[src/rtl/data_mov_seq_if.sv]
// rtl/data_mov_seq_if.sv - memory request/acknowledge bus between the sequencer and memory
//
// Signals:
//   mem_req    request, held until mem_ack or timeout   (master -> slave)
//   mem_we     1 = write, 0 = read                      (master -> slave)
//   mem_addr   byte address, stable while mem_req=1     (master -> slave)
//   mem_wdata  write data, stable while mem_req=1       (master -> slave)
//   mem_ack    acknowledge, meaningful only with mem_req (slave -> master)
//   mem_rdata  read data, valid in the mem_ack cycle    (slave -> master)

interface data_mov_seq_if;
   logic        mem_req;
   logic        mem_we;
   logic [31:0] mem_addr;
   logic [31:0] mem_wdata;
   logic        mem_ack;
   logic [31:0] mem_rdata;

   modport master (
      output mem_req,
      output mem_we,
      output mem_addr,
      output mem_wdata,
      input  mem_ack,
      input  mem_rdata
   );

   modport slave (
      input  mem_req,
      input  mem_we,
      input  mem_addr,
      input  mem_wdata,
      output mem_ack,
      output mem_rdata
   );
endinterface

[src/rtl/data_mov_seq.sv]
// rtl/data_mov_seq.sv - multi-cycle sequencer for MV, LDW, STW, PUSH and POP
//
// Ports:
//   clk, rst        clock; synchronous active-high reset
//   start           launch instruction, sampled only in IDLE
//   opcode          LDW=00001 STW=00010 MV=00011 PUSH=10011 POP=10100
//   has_imm, imm    operand is {16'b0, imm} when has_imm=1, else src_val
//   src_val         register-file source operand
//   busy            high in every state except IDLE
//   done, err       one-cycle completion pulse; err qualifies done
//   mem             memory bus (master side)
//   reg_we          register-file write strobe
//   reg_wdata       register-file write data
//   rsp             architectural stack pointer

module data_mov_seq #(
   parameter logic [31:0] RSP_RESET   = 32'h0000_FFFC,
   parameter logic [31:0] STACK_STEP  = 32'd4,
   parameter int          MEM_TIMEOUT = 15
) (
   input  logic                  clk,
   input  logic                  rst,
   input  logic                  start,
   input  logic [4:0]            opcode,
   input  logic                  has_imm,
   input  logic [15:0]           imm,
   input  logic [31:0]           src_val,
   output logic                  busy,
   output logic                  done,
   output logic                  err,
   data_mov_seq_if.master        mem,
   output logic                  reg_we,
   output logic [31:0]           reg_wdata,
   output logic [31:0]           rsp
);

   localparam logic [4:0] OP_LDW  = 5'b00001;
   localparam logic [4:0] OP_STW  = 5'b00010;
   localparam logic [4:0] OP_MV   = 5'b00011;
   localparam logic [4:0] OP_PUSH = 5'b10011;
   localparam logic [4:0] OP_POP  = 5'b10100;

   localparam int            CNT_W    = (MEM_TIMEOUT < 2) ? 1 : $clog2(MEM_TIMEOUT + 1);
   localparam logic [CNT_W-1:0] TMO_LAST = CNT_W'(MEM_TIMEOUT - 1);

   typedef enum logic [1:0] {
      S_IDLE = 2'd0,
      S_MEM  = 2'd1,
      S_WB   = 2'd2,
      S_FIN  = 2'd3
   } state_t;

   state_t state, state_nxt;

   logic [4:0]        op_q;
   logic              err_q;
   logic [CNT_W-1:0]  cnt_q;
   logic [31:0]       addr_q;
   logic [31:0]       wdata_q;
   logic              we_q;
   logic [31:0]       wb_q;
   logic [31:0]       rsp_q;

   logic [31:0]       operand;
   logic              tmo_hit;

   assign operand = has_imm ? {16'b0, imm} : src_val;
   assign tmo_hit = (cnt_q == TMO_LAST);

   // State register
   always_ff @(posedge clk) begin
      if (rst) begin
         state <= S_IDLE;
      end else begin
         state <= state_nxt;
      end
   end

   // Next-state logic
   always_comb begin
      state_nxt = state;
      case (state)
         S_IDLE: begin
            if (start) begin
               case (opcode)
                  OP_MV:                           state_nxt = S_WB;
                  OP_LDW, OP_STW, OP_PUSH, OP_POP: state_nxt = S_MEM;
                  default:                         state_nxt = S_FIN;
               endcase
            end
         end
         S_MEM: begin
            // An ack in the final allowed cycle still wins over the timeout.
            if (mem.mem_ack) begin
               if (op_q == OP_LDW || op_q == OP_POP) begin
                  state_nxt = S_WB;
               end else begin
                  state_nxt = S_FIN;
               end
            end else if (tmo_hit) begin
               state_nxt = S_FIN;
            end
         end
         S_WB:    state_nxt = S_IDLE;
         S_FIN:   state_nxt = S_IDLE;
         default: state_nxt = S_IDLE;
      endcase
   end

   // Datapath: everything needed for the transaction is captured at start,
   // so input changes while busy have no effect.
   always_ff @(posedge clk) begin
      if (rst) begin
         op_q    <= 5'b0;
         err_q   <= 1'b0;
         cnt_q   <= '0;
         addr_q  <= 32'b0;
         wdata_q <= 32'b0;
         we_q    <= 1'b0;
         wb_q    <= 32'b0;
         rsp_q   <= RSP_RESET;
      end else begin
         case (state)
            S_IDLE: begin
               if (start) begin
                  op_q  <= opcode;
                  cnt_q <= '0;
                  err_q <= 1'b0;
                  case (opcode)
                     OP_MV: begin
                        wb_q <= operand;
                     end
                     OP_LDW: begin
                        addr_q <= {16'b0, imm};
                        we_q   <= 1'b0;
                     end
                     OP_STW: begin
                        // STW always stores the register operand, even with has_imm set.
                        addr_q  <= {16'b0, imm};
                        we_q    <= 1'b1;
                        wdata_q <= src_val;
                     end
                     OP_PUSH: begin
                        // Pre-decrement: the slot below the current top.
                        addr_q  <= rsp_q - STACK_STEP;
                        we_q    <= 1'b1;
                        wdata_q <= operand;
                     end
                     OP_POP: begin
                        addr_q <= rsp_q;
                        we_q   <= 1'b0;
                     end
                     default: begin
                        err_q <= 1'b1;
                     end
                  endcase
               end
            end
            S_MEM: begin
               if (mem.mem_ack) begin
                  if (op_q == OP_PUSH) begin
                     rsp_q <= rsp_q - STACK_STEP;
                  end else if (op_q == OP_POP) begin
                     rsp_q <= rsp_q + STACK_STEP;
                  end
                  if (op_q == OP_LDW || op_q == OP_POP) begin
                     wb_q <= mem.mem_rdata;
                  end
               end else if (tmo_hit) begin
                  err_q <= 1'b1;
               end else begin
                  cnt_q <= cnt_q + 1'b1;
               end
            end
            default: begin
            end
         endcase
      end
   end

   assign busy          = (state != S_IDLE);
   assign done          = (state == S_WB) || (state == S_FIN);
   assign err           = (state == S_FIN) && err_q;
   assign reg_we        = (state == S_WB);
   assign reg_wdata     = wb_q;
   assign rsp           = rsp_q;

   assign mem.mem_req   = (state == S_MEM);
   assign mem.mem_we    = we_q;
   assign mem.mem_addr  = addr_q;
   assign mem.mem_wdata = wdata_q;

endmodule

[src/flat_wrapper.sv]
// flat-port wrapper written by rule: the top's interface ports become plain ports
module data_mov_seq_flat 
#(
   parameter logic [31:0] RSP_RESET   = 32'h0000_FFFC,
   parameter logic [31:0] STACK_STEP  = 32'd4,
   parameter int          MEM_TIMEOUT = 15
)
  (clk, rst, start, opcode, has_imm, imm, src_val, busy, done, err, reg_we, reg_wdata, rsp, mem_mem_req, mem_mem_we, mem_mem_addr, mem_mem_wdata, mem_mem_ack, mem_mem_rdata);
  data_mov_seq_if mem_i ();
  input  logic clk;
  input  logic rst;
  input  logic start;
  input  logic [4:0] opcode;
  input  logic has_imm;
  input  logic [15:0] imm;
  input  logic [31:0] src_val;
  output logic busy;
  output logic done;
  output logic err;
  output logic reg_we;
  output logic [31:0] reg_wdata;
  output logic [31:0] rsp;
  output wire logic [$bits(mem_i.mem_req)-1:0] mem_mem_req;
  output wire logic [$bits(mem_i.mem_we)-1:0] mem_mem_we;
  output wire logic [$bits(mem_i.mem_addr)-1:0] mem_mem_addr;
  output wire logic [$bits(mem_i.mem_wdata)-1:0] mem_mem_wdata;
  input wire logic [$bits(mem_i.mem_ack)-1:0] mem_mem_ack;
  input wire logic [$bits(mem_i.mem_rdata)-1:0] mem_mem_rdata;
  assign mem_mem_req = mem_i.mem_req;
  assign mem_mem_we = mem_i.mem_we;
  assign mem_mem_addr = mem_i.mem_addr;
  assign mem_mem_wdata = mem_i.mem_wdata;
  assign mem_i.mem_ack = mem_mem_ack;
  assign mem_i.mem_rdata = mem_mem_rdata;
  data_mov_seq #(.RSP_RESET(RSP_RESET), .STACK_STEP(STACK_STEP), .MEM_TIMEOUT(MEM_TIMEOUT)) u_core (.clk(clk), .rst(rst), .start(start), .opcode(opcode), .has_imm(has_imm), .imm(imm), .src_val(src_val), .busy(busy), .done(done), .err(err), .mem(mem_i), .reg_we(reg_we), .reg_wdata(reg_wdata), .rsp(rsp));
endmodule
[config.mk]
export PLATFORM = ihp-sg13g2
export DESIGN_NAME = data_mov_seq_flat
export DESIGN_NICKNAME = d
export VERILOG_FILES = /design/src/rtl/data_mov_seq_if.sv /design/src/rtl/data_mov_seq.sv /design/src/flat_wrapper.sv
export SDC_FILE = /design/constraint.sdc
export NUM_CORES = 1
export LEC_CHECK = 0
export ABC_AREA = 0
export CAP_MARGIN = 20
export CORE_ASPECT_RATIO = 1.5
export CORE_MARGIN = 22
export CORE_UTILIZATION = 58
export CTS_CLUSTER_DIAMETER = 80
export DETAILED_ROUTE_END_ITERATION = 16
export DONT_BUFFER_PORTS = 1
export HOLD_SLACK_MARGIN = 0.1
export PLACE_DENSITY = 0.86
export SYNTH_ARGS = -nofsm -noshare
export SYNTH_HDL_FRONTEND = slang
export SYNTH_SLANG_ARGS = --single-unit
[constraint.sdc]
create_clock -name clk -period 2 [get_ports clk]
set_clock_uncertainty 0.2 [all_clocks]
set_input_delay 0.4 -clock clk [delete_from_list [all_inputs] [get_ports clk]]
set_output_delay 0.4 -clock clk [all_outputs]
set_load 0.03 [all_outputs]
; ---- After elaboration in Yosys (flattened, before gate mapping)
; Index checks and enable logic that the tools add are counted.
[op_classes]
n_mux = 26
div = 0
n_mul = 0
add_sub_neg = 3
n_lt_le_gt_ge = 0
n_eq_ne = 20
shift = 0
n_bitwise = 0
n_reduce_logical = 25
[ops]
columns = op, count
row1 = $mux 32, 7
row2 = $pmux 32 s2, 2
row3 = $pmux 32 s3, 1
row4 = $add 32x3->32 const B, 1
row5 = $sub 32x3->32 const B, 1
row6 = $eq 5x5->1 const B, 4
row7 = $mux 4, 3
row8 = $reduce_and 3->1, 4
row9 = $eq 5x1->1 const B, 2
row10 = $eq 5x2->1 const B, 2
row11 = $reduce_bool 2->1, 5
row12 = $ne 2x1->1 const B, 4
row13 = $pmux 4 s2, 1
row14 = $reduce_and 4->1, 2
row15 = $reduce_or 2->1, 4
row16 = $mux 2, 3
row17 = $ne 2x2->1 const B, 3
row18 = $pmux 2 s3, 1
row19 = $mux 1, 5
row20 = $reduce_and 5->1, 1
row21 = $reduce_or 5->1, 1
row22 = $add 4x1->4 const B, 1
row23 = $eq 2x2->1 const B, 2
row24 = $eq 4x4->1 const B, 1
row25 = other kinds (10), 13
[totals]
wordCells = 83
register_bits = 141
output_inout_bits = 134
in_bits = 90
latch_bits = 0
ramBits = 0
mem_bits_ro = 0
n_memories = 0

; ---- Longest topological paths before layout
; Gate-level depths: netlist (run 1).
[logic_depth]
word_depth = 5
mapped_depth = 10
mapped_depth_nobuf = 6

; ---- Worst setup path after synthesis (run 1)
; OpenSTA, ideal clock, no wires.
[synth_path]
path_kind = input to register
from = in mem_mem_ack
to = reg u_core.rsp_q[14] (netlist: u_core.rsp[14])
t_required_ns = 1.678
setup_ns = 0.122
setup_slack_ns = 0.317
arrival_ns = 1.362
n_path_buf = 4
path_stages = 9
path_cell_list = buf_1 > nor2b_1 > nand3_1 > buf_2 > or2_1 > buf_4 > buf_2 > a21oi_1 > mux2_1
[synth_between]
elab_chain_cells = 1
[synth_lines]
columns = element, line_no
row1 = from (decl), flat_wrapper.sv:27  ; input wire logic [$bits(mem_i.mem_ack)-1:0] mem_mem_ack;
row2 = $reduce_and 3->1 (no source line), -
row3 = to (signal assigned), data_mov_seq.sv:162  ; rsp_q <= rsp_q - STACK_STEP;
row4 = to (signal assigned), data_mov_seq.sv:164  ; rsp_q <= rsp_q + STACK_STEP;
row5 = to (decl), data_mov_seq.sv:62  ; logic [31:0] rsp_q;
; Every way passes these cells.
; A chain may end at the register's enable or synchronous reset.

; ---- Worst setup path in the final report (run 1)
[layout_path]
from = in start
to = reg u_core.wb_q[28] (netlist: u_core.reg_wdata[28])
[layout_between]
elab_chain_cells = 2
[layout_lines]
columns = element, line_no
row1 = from (decl), flat_wrapper.sv:12  ; input logic start;
row2 = $ne 2x2->1 (no source line), -
row3 = $reduce_and 5->1 (no source line), -
row4 = to (signal assigned), data_mov_seq.sv:131  ; wb_q <= operand;
row5 = to (signal assigned), data_mov_seq.sv:167  ; wb_q <= mem.mem_rdata;
row6 = to (decl), data_mov_seq.sv:61  ; logic [31:0] wb_q;
; Every way passes these cells.

==> summary.md, run 1 <==
| Metric | Value |
|---|---|
| Status | complete, but fails checks |
| Failing checks | fanout limit, setup timing |
| Nets@finish | ~1,500 |
| Largest net degree at the start of global routing | 65 |
| Sequential element share of the synthesized area | 0.4253 |
| Tmin final | 2.037 ns |
| First-pass GRT wire length | about 72 mm |
| Drt total wl | 52.59 mm |
| Clock transition at path regs | 0.03 ns |
| PwrDens | 394.6 mW/mm2 |
| Worst Path Arrival | around 2.1 ns |
| Initial antenna violation count | 0 |
| Min-delay worst type | in2reg |
| Global route total overflow | 0 |
| Worst-margin pin slew | 0.3644 ns |
| Post-Synthesis Cell Area | 0.01601 mm2 |
| R2R depth | 9 |
| CP max FO | 8 |
| Commonest non-fill, non-tap cells in the layout | dfrbpq_1 (139), tiehi (139), a21oi_1 (122), buf_1 (122), dlygate4sd3_1 (120) |
| Final ANT Viol Nets | 0 |
| Max-fanout violation count | 1 |
| Distinct cell type count after synthesis | 37 |
| Fillers | 1,023 |
| Hold Path Sink | u_core.rsp[11]$_SDFFE_PP1P_ |
| Max_slew headroom | 0.8547 |
| Max Freq | 0.4909 GHz |
| Vias per std cell | 7.334 |
| Final Hold Fails | 0 |
| Crit end category | register |
| Root Buffer | buf_8 |
| Worst-Skew Late Latency | 0.37 ns |
| # IOs | 224 |
| Vias | 10,370 |
| LEAKAGE | 586.9 nW |
| WS Path Type | in2reg |
| Hold Startpoint | rst |
| Final Max Slew Viols | 0 |
| Die area | 0.04447 mm2 |
| Final period util | 1.019 |
| Worst R2R End | u_core.reg_wdata[28]$_SDFFE_PP0P_ |
| Total Neg Setup Slack | -0.09417 ns |
| CTS HTree Levels | 5 |
| Die X | approximately 180 um |
| Switching share of power | 0.2014 |
| IO buf count | 0 |
| Clock power share | 0.430 |
| Yosys reg bits | 139 |
| Internal cell power | 6.511 mW |
| RSZ-0062 raised after global routing | yes |
| Max_cap viols | 0 |
| Sequential cell fraction of total power | 0.486 |
| Iter 0 DRT Violations | 1,270 |
| R2R Setup Slk | around 0.040 ns |
| Post-DP HPWL | 33.55 mm |
| Starting density of the core | 0.5905 |
| Net Sw Power | between 1.5 and 2 mW |
| Tot Pwr | 8.153 mW |
| Total clock sinks | 139 |
| Max Root-Sink Buffers | 3 |
| Mean post-synth cell area | 15.03 um2 |
| Remaining DRCs | 0 |
| Antenna Cells | 0 |
| TAP cells | 0 |
| Final setup violation count | 4 |
| Worst Path Required | about 2.1 ns |
| Vias in the first global route | ~9,000 |
| Layout cell share with drive strength beyond 1 | 0.06719 |
| CTS tree | done |
| All-Layer GR Usage | 0.1471 |
| Cts bufs inserted | 49 |
| PnR worst setup slack | -0.03715 ns |
| R2r startpoint | u_core.op_q[2]$_SDFFE_PP0P_ |
| 1st-pass router iterations | 5 |
| CP startpoint kind | primary input |
| Hold path depth | 2 |
| Worst vdd ir | between 8 and 9 mV |
| CORE AREA | 0.02712 mm2 |
| WL/cell | around 37 um |
| Rows | 53 |
| Die Y | 247.5 um |
| Gpl congestion | approximately 0.54 |
| Synth Instances | about 1,100 |
| Yosys warns | 1 |
| Layout area overhead | 29.04% |
| Gate power share | 0.083 |
-- cell type report --
| cell class | instances | area [um2] | area share |
|---|---|---|---|
| Tie cell | 141 | 1023 | 0.04953 |
| Clock inverter | 11 | 59.88 | 0.002898 |
| Inverter | 37 | 203.2 | 0.009835 |
| Sequential cell | 139 | 6809 | 0.3296 |
| Clock buffer | 49 | 1504 | 0.07280 |
| Timing Repair Buffer | 270 | 3182 | 0.1540 |
| Multi-Input combinational cell | 767 | 7880 | 0.3814 |
-- worst max path at each step --
stage | from | to | slack [ns] | cells after the start
2_1_floorplan | mem_mem_ack | u_core.rsp[14]$_SDFFE_PP1P_ | 0.32 | 9
3_3_place_gp | opcode[1] | u_core.mem.mem_wdata[22]$_SDFFE_PP0P_ | 0.17 | 6
3_5_place_dp | opcode[4] | u_core.reg_wdata[18]$_SDFFE_PP0P_ | 0.16 | 8
4_1_cts | rst | u_core.mem.mem_addr[20]$_SDFFE_PP0P_ | 0.008 | 3
5_1_grt | start | u_core.reg_wdata[28]$_SDFFE_PP0P_ | -0.02 | 10
6_report | start | u_core.reg_wdata[28]$_SDFFE_PP0P_ | -0.04 | 10
-- power by group through the flow --
stage | registers, mW | clock network (mW) | logic [mW]
2_1_floorplan | 3.96 | 0 | 0.371
3_3_place_gp | 3.99 | 0 | 0.424
3_5_place_dp | 3.99 | 0 | 0.440
4_1_cts | 3.96 | 3.44 | 0.587
5_1_grt | 3.97 | 3.64 | 0.719
6_report | 3.97 | 3.51 | 0.680
-- cells in the mapped netlist --
| library cell | count | area (um2) |
|---|---|---|
| nand3_1 | 30 | 272.2 |
| buf_2 | 41 | 372.0 |
| nor4_2 | 7 | 152.4 |
| nor2_2 | 4 | 43.55 |
| or2_1 | 16 | 145.2 |
| nor4_1 | 20 | 217.7 |
| tiehi | 1 | 7.258 |
| buf_8 | 1 | 23.59 |
| tielo | 1 | 7.258 |
| and3_1 | 7 | 88.91 |
| inv_2 | 1 | 7.258 |
| buf_1 | 64 | 464.5 |
| nor2_1 | 110 | 798.3 |
| nand2_1 | 77 | 558.8 |
| xor2_1 | 3 | 43.55 |
| buf_16 | 2 | 90.72 |
| and2_1 | 22 | 199.6 |
| buf_4 | 12 | 174.2 |
| nand4_1 | 14 | 152.4 |
| nor3_2 | 2 | 32.66 |
| a21oi_2 | 1 | 14.52 |
| dfrbpq_1 | 139 | 6809 |
| or3_1 | 21 | 266.7 |
| o21ai_1 | 80 | 725.8 |
| nor2b_1 | 14 | 127.0 |
| or4_1 | 26 | 377.4 |
| a22oi_1 | 39 | 423.1 |
| a21oi_1 | 122 | 1107 |
| nor3_1 | 50 | 453.6 |
| mux2_1 | 61 | 1107 |
| nand2b_1 | 4 | 36.29 |
| a21o_1 | 6 | 76.20 |
| and4_1 | 6 | 87.09 |
| xnor2_1 | 3 | 43.55 |
| inv_1 | 36 | 196.0 |
| a221oi_1 | 16 | 232.2 |
| nand3b_1 | 6 | 76.20 |
-- metrics by stage --
stage,instance area [um2],hold WS (ns),instances,setup WS [ns],utilization
CTS,20480,0.1009,1400,0.008399,0.7553
floorplan,17020,0.06343,1204,0.3166,-
detailed placement,16980,0.09491,1221,0.1620,0.6260
global placement,16980,0.07655,1221,0.1745,0.6260
global route,20660,0.1231,1414,-0.02311,0.7619
finish,20660,0.06740,1414,-0.03715,0.7619
-- worst max-delay path, cell delays in order --
cell           delay [ns]
dlygate4sd3_1        0.42
inv_1                0.08
nor3_2               0.05
a221oi_1             0.19
buf_8                0.14
buf_1                0.16
buf_8                0.12
or3_1                0.08
a21oi_1              0.06
dlygate4sd3_1        0.39
-- timing repair --
action / CTS / global route
setup buffers: 0 / 1
hold endpoints to repair: 118 / 1
resized for setup: 0 / 20
endpoints found under the setup margin: 0 / 35
hold buffers: 119 / 2
-- cells by family (layout without fill, tap and decap cells) --
kind of cell    after synthesis  count (layout)  synth area share
buf+inv                     157             367           0.08295
flops                       139             139            0.4253
xor+xnor                      6               6          0.005440
simple gates                436             436            0.2552
mux                          61              61           0.06913
other cells                   2             141         0.0009066
compound gates              264             264            0.1611
-- flip-flops by register name (all words and copies together), names as in the netlist --
signal,cells
u_core.cnt_q,4
u_core.err_q,1
u_core.mem.mem_wdata,32
u_core.op_q,5
u_core.state,2
u_core.rsp,30
u_core.reg_wdata,32
u_core.mem.mem_addr,32
u_core.mem.mem_we,1
-- per-layer routing --
| metal | track usage | vias to the layer above | wire length, um |
|---|---|---|---|
| Metal5 | 0 | - | 146 |
| Metal4 | 0.03007 | 40 | 8116 |
| Metal3 | 0.1899 | 1045 | 19830 |
| Metal2 | 0.3925 | 4854 | 24500 |
| Metal1 | - | 4431 | - |
No activity file was read; power rests on OpenSTA's default activity.
==> run 2, diff against run 1 <==
--- a/config.mk
+++ b/config.mk
@@ -15,6 +15,7 @@
 export DONT_BUFFER_PORTS = 1
 export HOLD_SLACK_MARGIN = 0.1
 export PLACE_DENSITY = 0.86
+export SETUP_SLACK_MARGIN = 0.2
 export SYNTH_ARGS = -nofsm -noshare
 export SYNTH_HDL_FRONTEND = slang
 export SYNTH_SLANG_ARGS = --single-unit
==> constraint.sdc (replaced) <==
create_clock -name clk -period 1.98 [get_ports clk]
set_clock_uncertainty 0.2 [all_clocks]
set_input_delay 0.396 -clock clk [delete_from_list [all_inputs] [get_ports clk]]
set_output_delay 0.396 -clock clk [all_outputs]
set_load 0.03 [all_outputs]
==> run 2 against run 1 <==
Effect of this change:
- the run ends with fanout limit unresolved
- first-iteration DRC count is 8.9% lower
- design area grew 2.2%
- register-to-register slack improved by 0.05 ns
- sequential cell count unchanged
- critical path type is now reg2reg
- die area stayed put
- combinational power up 2%
- critical endpoint is now u_core.reg_wdata[27]$_SDFFE_PP0P_
- hold slack improved by 0.012 ns
- setup slack improved by 0.13 ns
- global-route usage decreased by 0.98 points
- utilization up 1.7 points
==> summary.md, run 2 (synthesized netlist as in run 1, its figures left out) <==
| Metric | Value |
|---|---|
| Status | complete, but fails checks |
| Failing checks | fanout limit |
| CP max FO | 8 |
| Post-DP HPWL | 33.36 mm |
| Largest net degree at the start of global routing | about 130 |
| Die area | 0.04447 mm2 |
| Rows | 53 |
| Remaining DRCs | 0 |
| Commonest non-fill, non-tap cells in the layout | tiehi (139), dlygate4sd3_1 (138), dfrbpq_1 (137), buf_1 (132), a21oi_1 (121) |
| CORE AREA | 0.02712 mm2 |
| Placed insts | 1,229 |
| Layout cell share with drive strength beyond 1 | 0.07687 |
| # IOs | 224 |
| LEAKAGE | between 500 and 600 nW |
| Global route total overflow | 0 |
| Die Y | 247.5 um |
| Worst-margin pin slew | 0.9417 ns |
| 1st-pass router iterations | 5 |
| Gpl congestion | 0.5314 |
| Tmin final | 1.890 ns |
| Final Max Slew Viols | 0 |
| Final Hold Fails | 0 |
| Max Freq | ~0.53 GHz |
| Iter 0 DRT Violations | 1,157 |
| Max_cap viols | 0 |
| Cts bufs inserted | between 40 and 50 |
| Max-fanout violation count | 3 |
| Most common cell after layout, fill and taps aside | tiehi |
| Worst Path Arrival | 1.90 ns |
| Starting density of the core | 0.5905 |
| Crit end category | register |
| Nets@finish | 1,525 |
| Vias per std cell | between 7 and 8 |
| Total Neg Setup Slack | 0 ns |
| Drt total wl | 52.96 mm |
| RSZ-0062 raised after global routing | yes |
| Layout area overhead | 31.93% |
| WS Path Type | reg2reg |
| Final setup violation count | 0 |
| Final period util | 0.9545 |
| Final cell count without fillers | 1,444 |
| Die X | 179.7 um |
| Antenna Cells | 0 |
| Vias in the first global route | between 8,000 and 9,000 |
| PwrDens | around 400 mW/mm2 |
| Clock transition at path regs | 0.03 ns |
| Worst vdd ir | 9.156 mV |
| Worst-Skew Late Latency | 0.38 ns |
| WL/cell | 36.67 um |
| Worst hold margin | just under 0.08 ns |
| Worst Path Required | roughly 2 ns |
| CP startpoint kind | register |
| All-Layer GR Usage | 0.1373 |
| Max Root-Sink Buffers | 3 |
| Max_slew headroom | 0.6244 |
| CTS tree | done |
| First-pass GRT wire length | 67.23 mm |
| TAP cells | 0 |
| CTS HTree Levels | 5 |
| Final ANT Viol Nets | 0 |
| Min-delay worst type | in2reg |
| Root Buffer | buf_8 |
| Total clock sinks | 139 |
| Initial antenna violation count | 0 |
| Vias | about 10,000 |
| IO buf count | 0 |
-- run 2: cell types whose count changed in the layout (fill, tap and decap cells not counted), moves of 3 or more --
cell	previous run	this run
buf_1	122	132
buf_4	2	6
nor4_2	7	12
nor2_1	110	107
nor2_2	4	7
nor4_1	20	15
dlygate4sd3_1	120	138
-- run 2: cell type report --
class                           instances  area (um2)
Clock inverter                         11       59.88
Multi-Input combinational cell        767        7947
Inverter                               37       203.2
Timing Repair Buffer                  300        3574
Fill cell                            1006        5993
Clock buffer                           49        1504
Tie cell                              141        1023
Sequential cell                       139        6813
-- run 2: worst paths after layout --
| kind | startpoint | end | slack (ns) | cells after the start |
|---|---|---|---|---|
| setup / recovery | u_core.state[1]$_SDFFE_PP0P_ | u_core.reg_wdata[27]$_SDFFE_PP0P_ | 0.09 | 9 |
| hold / removal | rst | u_core.rsp[11]$_SDFFE_PP1P_ | 0.08 | 2 |
| setup reg to reg | u_core.state[1]$_SDFFE_PP0P_ | u_core.reg_wdata[27]$_SDFFE_PP0P_ | 0.09 | 9 |
| hold reg to reg | u_core.rsp[25]$_SDFFE_PP0P_ | u_core.mem.mem_addr[25]$_SDFFE_PP0P_ | 0.14 | 2 |
-- run 2: report_power, final --
| group | switching (mW) | total, mW | internal (mW) |
|---|---|---|---|
| sequential | 0.122 | 4.00 | 3.88 |
| combinational | 0.392 | 0.691 | 0.298 |
| clock | 1.14 | 3.56 | 2.41 |
-- run 2: critical path, stage by stage (launching register included) --
cell	delay, ns
dfrbpq_1	0.24
nand2b_1	0.12
inv_2	0.10
buf_1	0.18
buf_1	0.18
buf_1	0.17
nor3_1	0.18
a21oi_1	0.08
or3_1	0.17
a21oi_1	0.12
-- run 2: per-stage QoR --
step | setup slack, ns | instance area (um2) | util | total power, mW
floorplan | 0.3006 | 17020 | - | 4.377
CTS | 0.2030 | 20070 | 0.7400 | 8.014
global route | 0.1115 | 21130 | 0.7790 | 8.438
detailed placement | 0.1596 | 17030 | 0.6281 | 4.473
finish | 0.09005 | 21130 | 0.7790 | 8.249
global placement | 0.2016 | 17030 | 0.6281 | 4.457
-- run 2: what timing repair did --
item | in CTS | in global routing
gates cloned | 0 | 0
hold buffers | 89 | 49
resized for setup | 0 | 30
setup buffers | 2 | 15
pin swaps | 1 | 12
setup endpoints to repair | 2 | 56
endpoints found under the hold margin | 112 | 59
-- run 2: layer usage --
metal / global-route usage / wire length [um]
Metal2: 0.3780 / 25320
Metal4: 0.01594 / 8025
Metal5: 0 / 32
Metal3: 0.1775 / 19580
==> run 3, diff against run 2 <==
--- a/config.mk
+++ b/config.mk
@@ -16,6 +16,7 @@
 export HOLD_SLACK_MARGIN = 0.1
 export PLACE_DENSITY = 0.86
 export SETUP_SLACK_MARGIN = 0.2
+export SLEW_MARGIN = 5
 export SYNTH_ARGS = -nofsm -noshare
 export SYNTH_HDL_FRONTEND = slang
 export SYNTH_SLANG_ARGS = --single-unit
==> constraint.sdc (replaced) <==
create_clock -name clk -period 1.98 [get_ports clk]
set_clock_uncertainty 0.2 [all_clocks]
set_input_delay 0.297 -clock clk [delete_from_list [all_inputs] [get_ports clk]]
set_output_delay 0.297 -clock clk [all_outputs]
set_load 0.03 [all_outputs]
==> run 3 against run 2 <==
Effect of this change:
- the run still ends with fanout limit unresolved
- die area is the same
- global-route usage grew 0.14 points
- non-clock buffer count shrank 7
- sequential power is essentially flat
- register-to-register slack gained 0.14 ns
- setup slack gained 0.12 ns
- via count shrank 0.11%
- clock-buffer cell count is the same
- sequential share of layout area is essentially flat
- first-iteration DRC count grew 14%
- clock power is essentially flat
==> summary.md, run 3 (synthesized netlist as in run 1, its figures left out) <==
| Metric | Value |
|---|---|
| Buffers and inverters on the worst path | 4 |
| Worst R2R End | u_core.reg_wdata[21]$_SDFFE_PP0P_ |
| CTS HTree Levels | 5 |
| Max Freq | 0.5647 GHz |
| Multi-input gate area | 0.007931 mm2 |
| Gpl congestion | 0.5277 |
| Metal3 GRT Util | 0.1814 |
| Clock transition at path regs | 0.03 ns |
| CP startpoint kind | primary input |
| Final ANT Viol Nets | 0 |
| R2r startpoint | u_core.op_q[2]$_SDFFE_PP0P_ |
| Max_slew headroom | 0.8224 |
| Worst-Skew Late Latency | 0.37 ns |
| Max Root-Sink Buffers | 3 |
| Post-DP HPWL | 32.62 mm |
| Drt total wl | approximately 53 mm |
| CTS tree | done |
| CORE AREA | 0.02712 mm2 |
| # IOs | 224 |
| Rows | 53 |
| Max-fanout violation count | 3 |
| R2R Setup Slk | 0.23 ns |
| Largest delay share family, worst path | buffers and inverters |
| Layout cell share with drive strength beyond 1 | 0.07376 |
| Iter 0 DRT Violations | 1,317 |
| All-Layer GR Usage | 0.1387 |
| Hold path depth | 4 |
| Worst Path Required | between 2 and 2.5 ns |
| Largest net degree at the start of global routing | 125 |
| WS Path Type | in2reg |
| Die area | 0.04447 mm2 |
| Final Hold Fails | 0 |
| Final period util | 0.8944 |
| Commonest non-fill, non-tap cells in the layout | dlygate4sd3_1 (144), tiehi (139), dfrbpq_1 (138), a21oi_1 (121), buf_1 (119) |
| Gr busiest metal | Metal2 |
| Layout area overhead | 31.88% |
| Grt Metal4 use | 0.02255 |
| Crit-path cells | dlygate4sd3_1, nor2b_1, nand4_1, buf_2, buf_2, nand2_1, a21oi_1, dlygate4sd3_1 |
| Worst vdd ir | about 5.6 mV |
| TAP cells | 0 |
| Vias | 10,370 |
| First-pass GRT wire length | 68.60 mm |
| Vias per std cell | 7.215 |
| Tmin final | approximately 1.8 ns |
| IO buf count | 0 |
| GR Util Metal2 | 0.3731 |
| Starting density of the core | 0.5905 |
| Hold Startpoint | rst |
| CP max FO | 7 |
| Remaining DRCs | 0 |
| Status | complete, but fails checks |
| Min-delay worst type | in2reg |
| Vias in the first global route | 8,735 |
| Max_cap viols | 0 |
| Antenna Cells | 0 |
| Placed insts | 1,218 |
| Total clock sinks | around 140 |
| Initial antenna violation count | 0 |
| Final cell count without fillers | 1,437 |
| Nets@finish | ~1,500 |
| Die X | 179.7 um |
| Final setup violation count | 0 |
| Crit end category | register |
| R2R depth | 9 |
| Die Y | 247.5 um |
| Sequential cell area | just under 0.007 mm2 |
| Global route total overflow | 0 |
| Worst-margin pin slew | 0.4453 ns |
| Worst Path Arrival | 1.81 ns |
| Worst hold margin | around 0.10 ns |
| Fillers | about 1,000 |
| Slowest cell on crit path | dlygate4sd3_1 |
| LEAKAGE | 563.9 nW |
| CP peak stage delay | 0.42 ns |
| Root Buffer | buf_8 |
| Most common cell after layout, fill and taps aside | dlygate4sd3_1 |
| PwrDens | 392.3 mW/mm2 |
| Hold Path Sink | u_core.mem.mem_addr[8]$_SDFFE_PP0P_ |
| Failing checks | fanout limit |
| RSZ-0062 raised after global routing | yes |
| 1st-pass router iterations | 5 |
| Cts bufs inserted | 49 |
| WL/cell | roughly 37 um |
| Final Max Slew Viols | 0 |
| Post-Route Utilization | 0.7787 |
| Total Neg Setup Slack | 0 ns |
run 3: cell count changes in the layout (fill, tap and decap cells not counted), moves of 2 or more:
| cell | previous run | this run |
|---|---|---|
| buf_1 | 132 | 119 |
| nor2_2 | 7 | 5 |
| buf_2 | 20 | 23 |
| buf_4 | 6 | 3 |
| nor2_1 | 107 | 109 |
| dlygate4sd3_1 | 138 | 144 |
run 3: worst max path at each step:
stage,startpoint,end,slack (ns),depth (start not counted)
after CTS,u_core.rsp[24]$_SDFFE_PP0P_,u_core.rsp[31]$_SDFFE_PP0P_,0.21,5
final,opcode[3],u_core.mem.mem_wdata[0]$_SDFFE_PP0P_,0.21,8
after global placement,opcode[2],u_core.mem.mem_addr[5]$_SDFFE_PP0P_,0.12,6
after global routing,u_core.op_q[2]$_SDFFE_PP0P_,u_core.reg_wdata[21]$_SDFFE_PP0P_,0.17,9
after floorplan,u_core.rsp[8]$_SDFFE_PP1P_,u_core.mem.mem_addr[28]$_SDFFE_PP0P_,0.37,8
after detailed placement,opcode[2],u_core.mem.mem_addr[5]$_SDFFE_PP0P_,0.1,6
run 3: timing repair:
| item | in CTS | in global routing |
|---|---|---|
| gates resized for setup | 0 | 20 |
| setup buffers | 0 | 14 |
| endpoints found under the setup margin | 0 | 45 |
| hold buffers | 94 | 51 |
| hold endpoints to repair | 122 | 70 |
run 3: metrics by stage:
stage	setup slack [ns]	cell area (um2)	total power, mW
2_1_floorplan	0.3665	17020	4.377
3_3_place_gp	0.1173	16940	4.453
3_5_place_dp	0.09822	16940	4.467
4_1_cts	0.2099	20040	8.046
5_1_grt	0.1697	21120	8.455
6_report	0.2090	21120	8.284
run 3: area by class of cell:
type,count,area share
Clock buffer,49,0.07123
Clock inverter,11,0.002836
Inverter,37,0.009624
Multi-Input combinational cell,767,0.3756
Sequential cell,139,0.3226
Tie cell,141,0.04846
Timing Repair Buffer,293,0.1697
run 3: worst reg2reg max path: cells and delay by family (launching register included):
family	cells	stage delay, ns
buffers and inverters	4	0.56
AO/OA/AOI/OAI	4	0.48
flip-flops	1	0.23
AND/OR/NAND/NOR	1	0.16
run 3: layer usage:
layer   vias to the layer above  routed length (um)
Metal4                       31                8253
Metal5                        -                 154
Metal2                     4854               24680
Metal1                     4477                   -
Metal3                     1006               19870
run 3: where the power goes:
part,switching (mW),internal (mW)
logic,0.411,0.300
registers,0.122,3.88
clock network,1.16,2.41
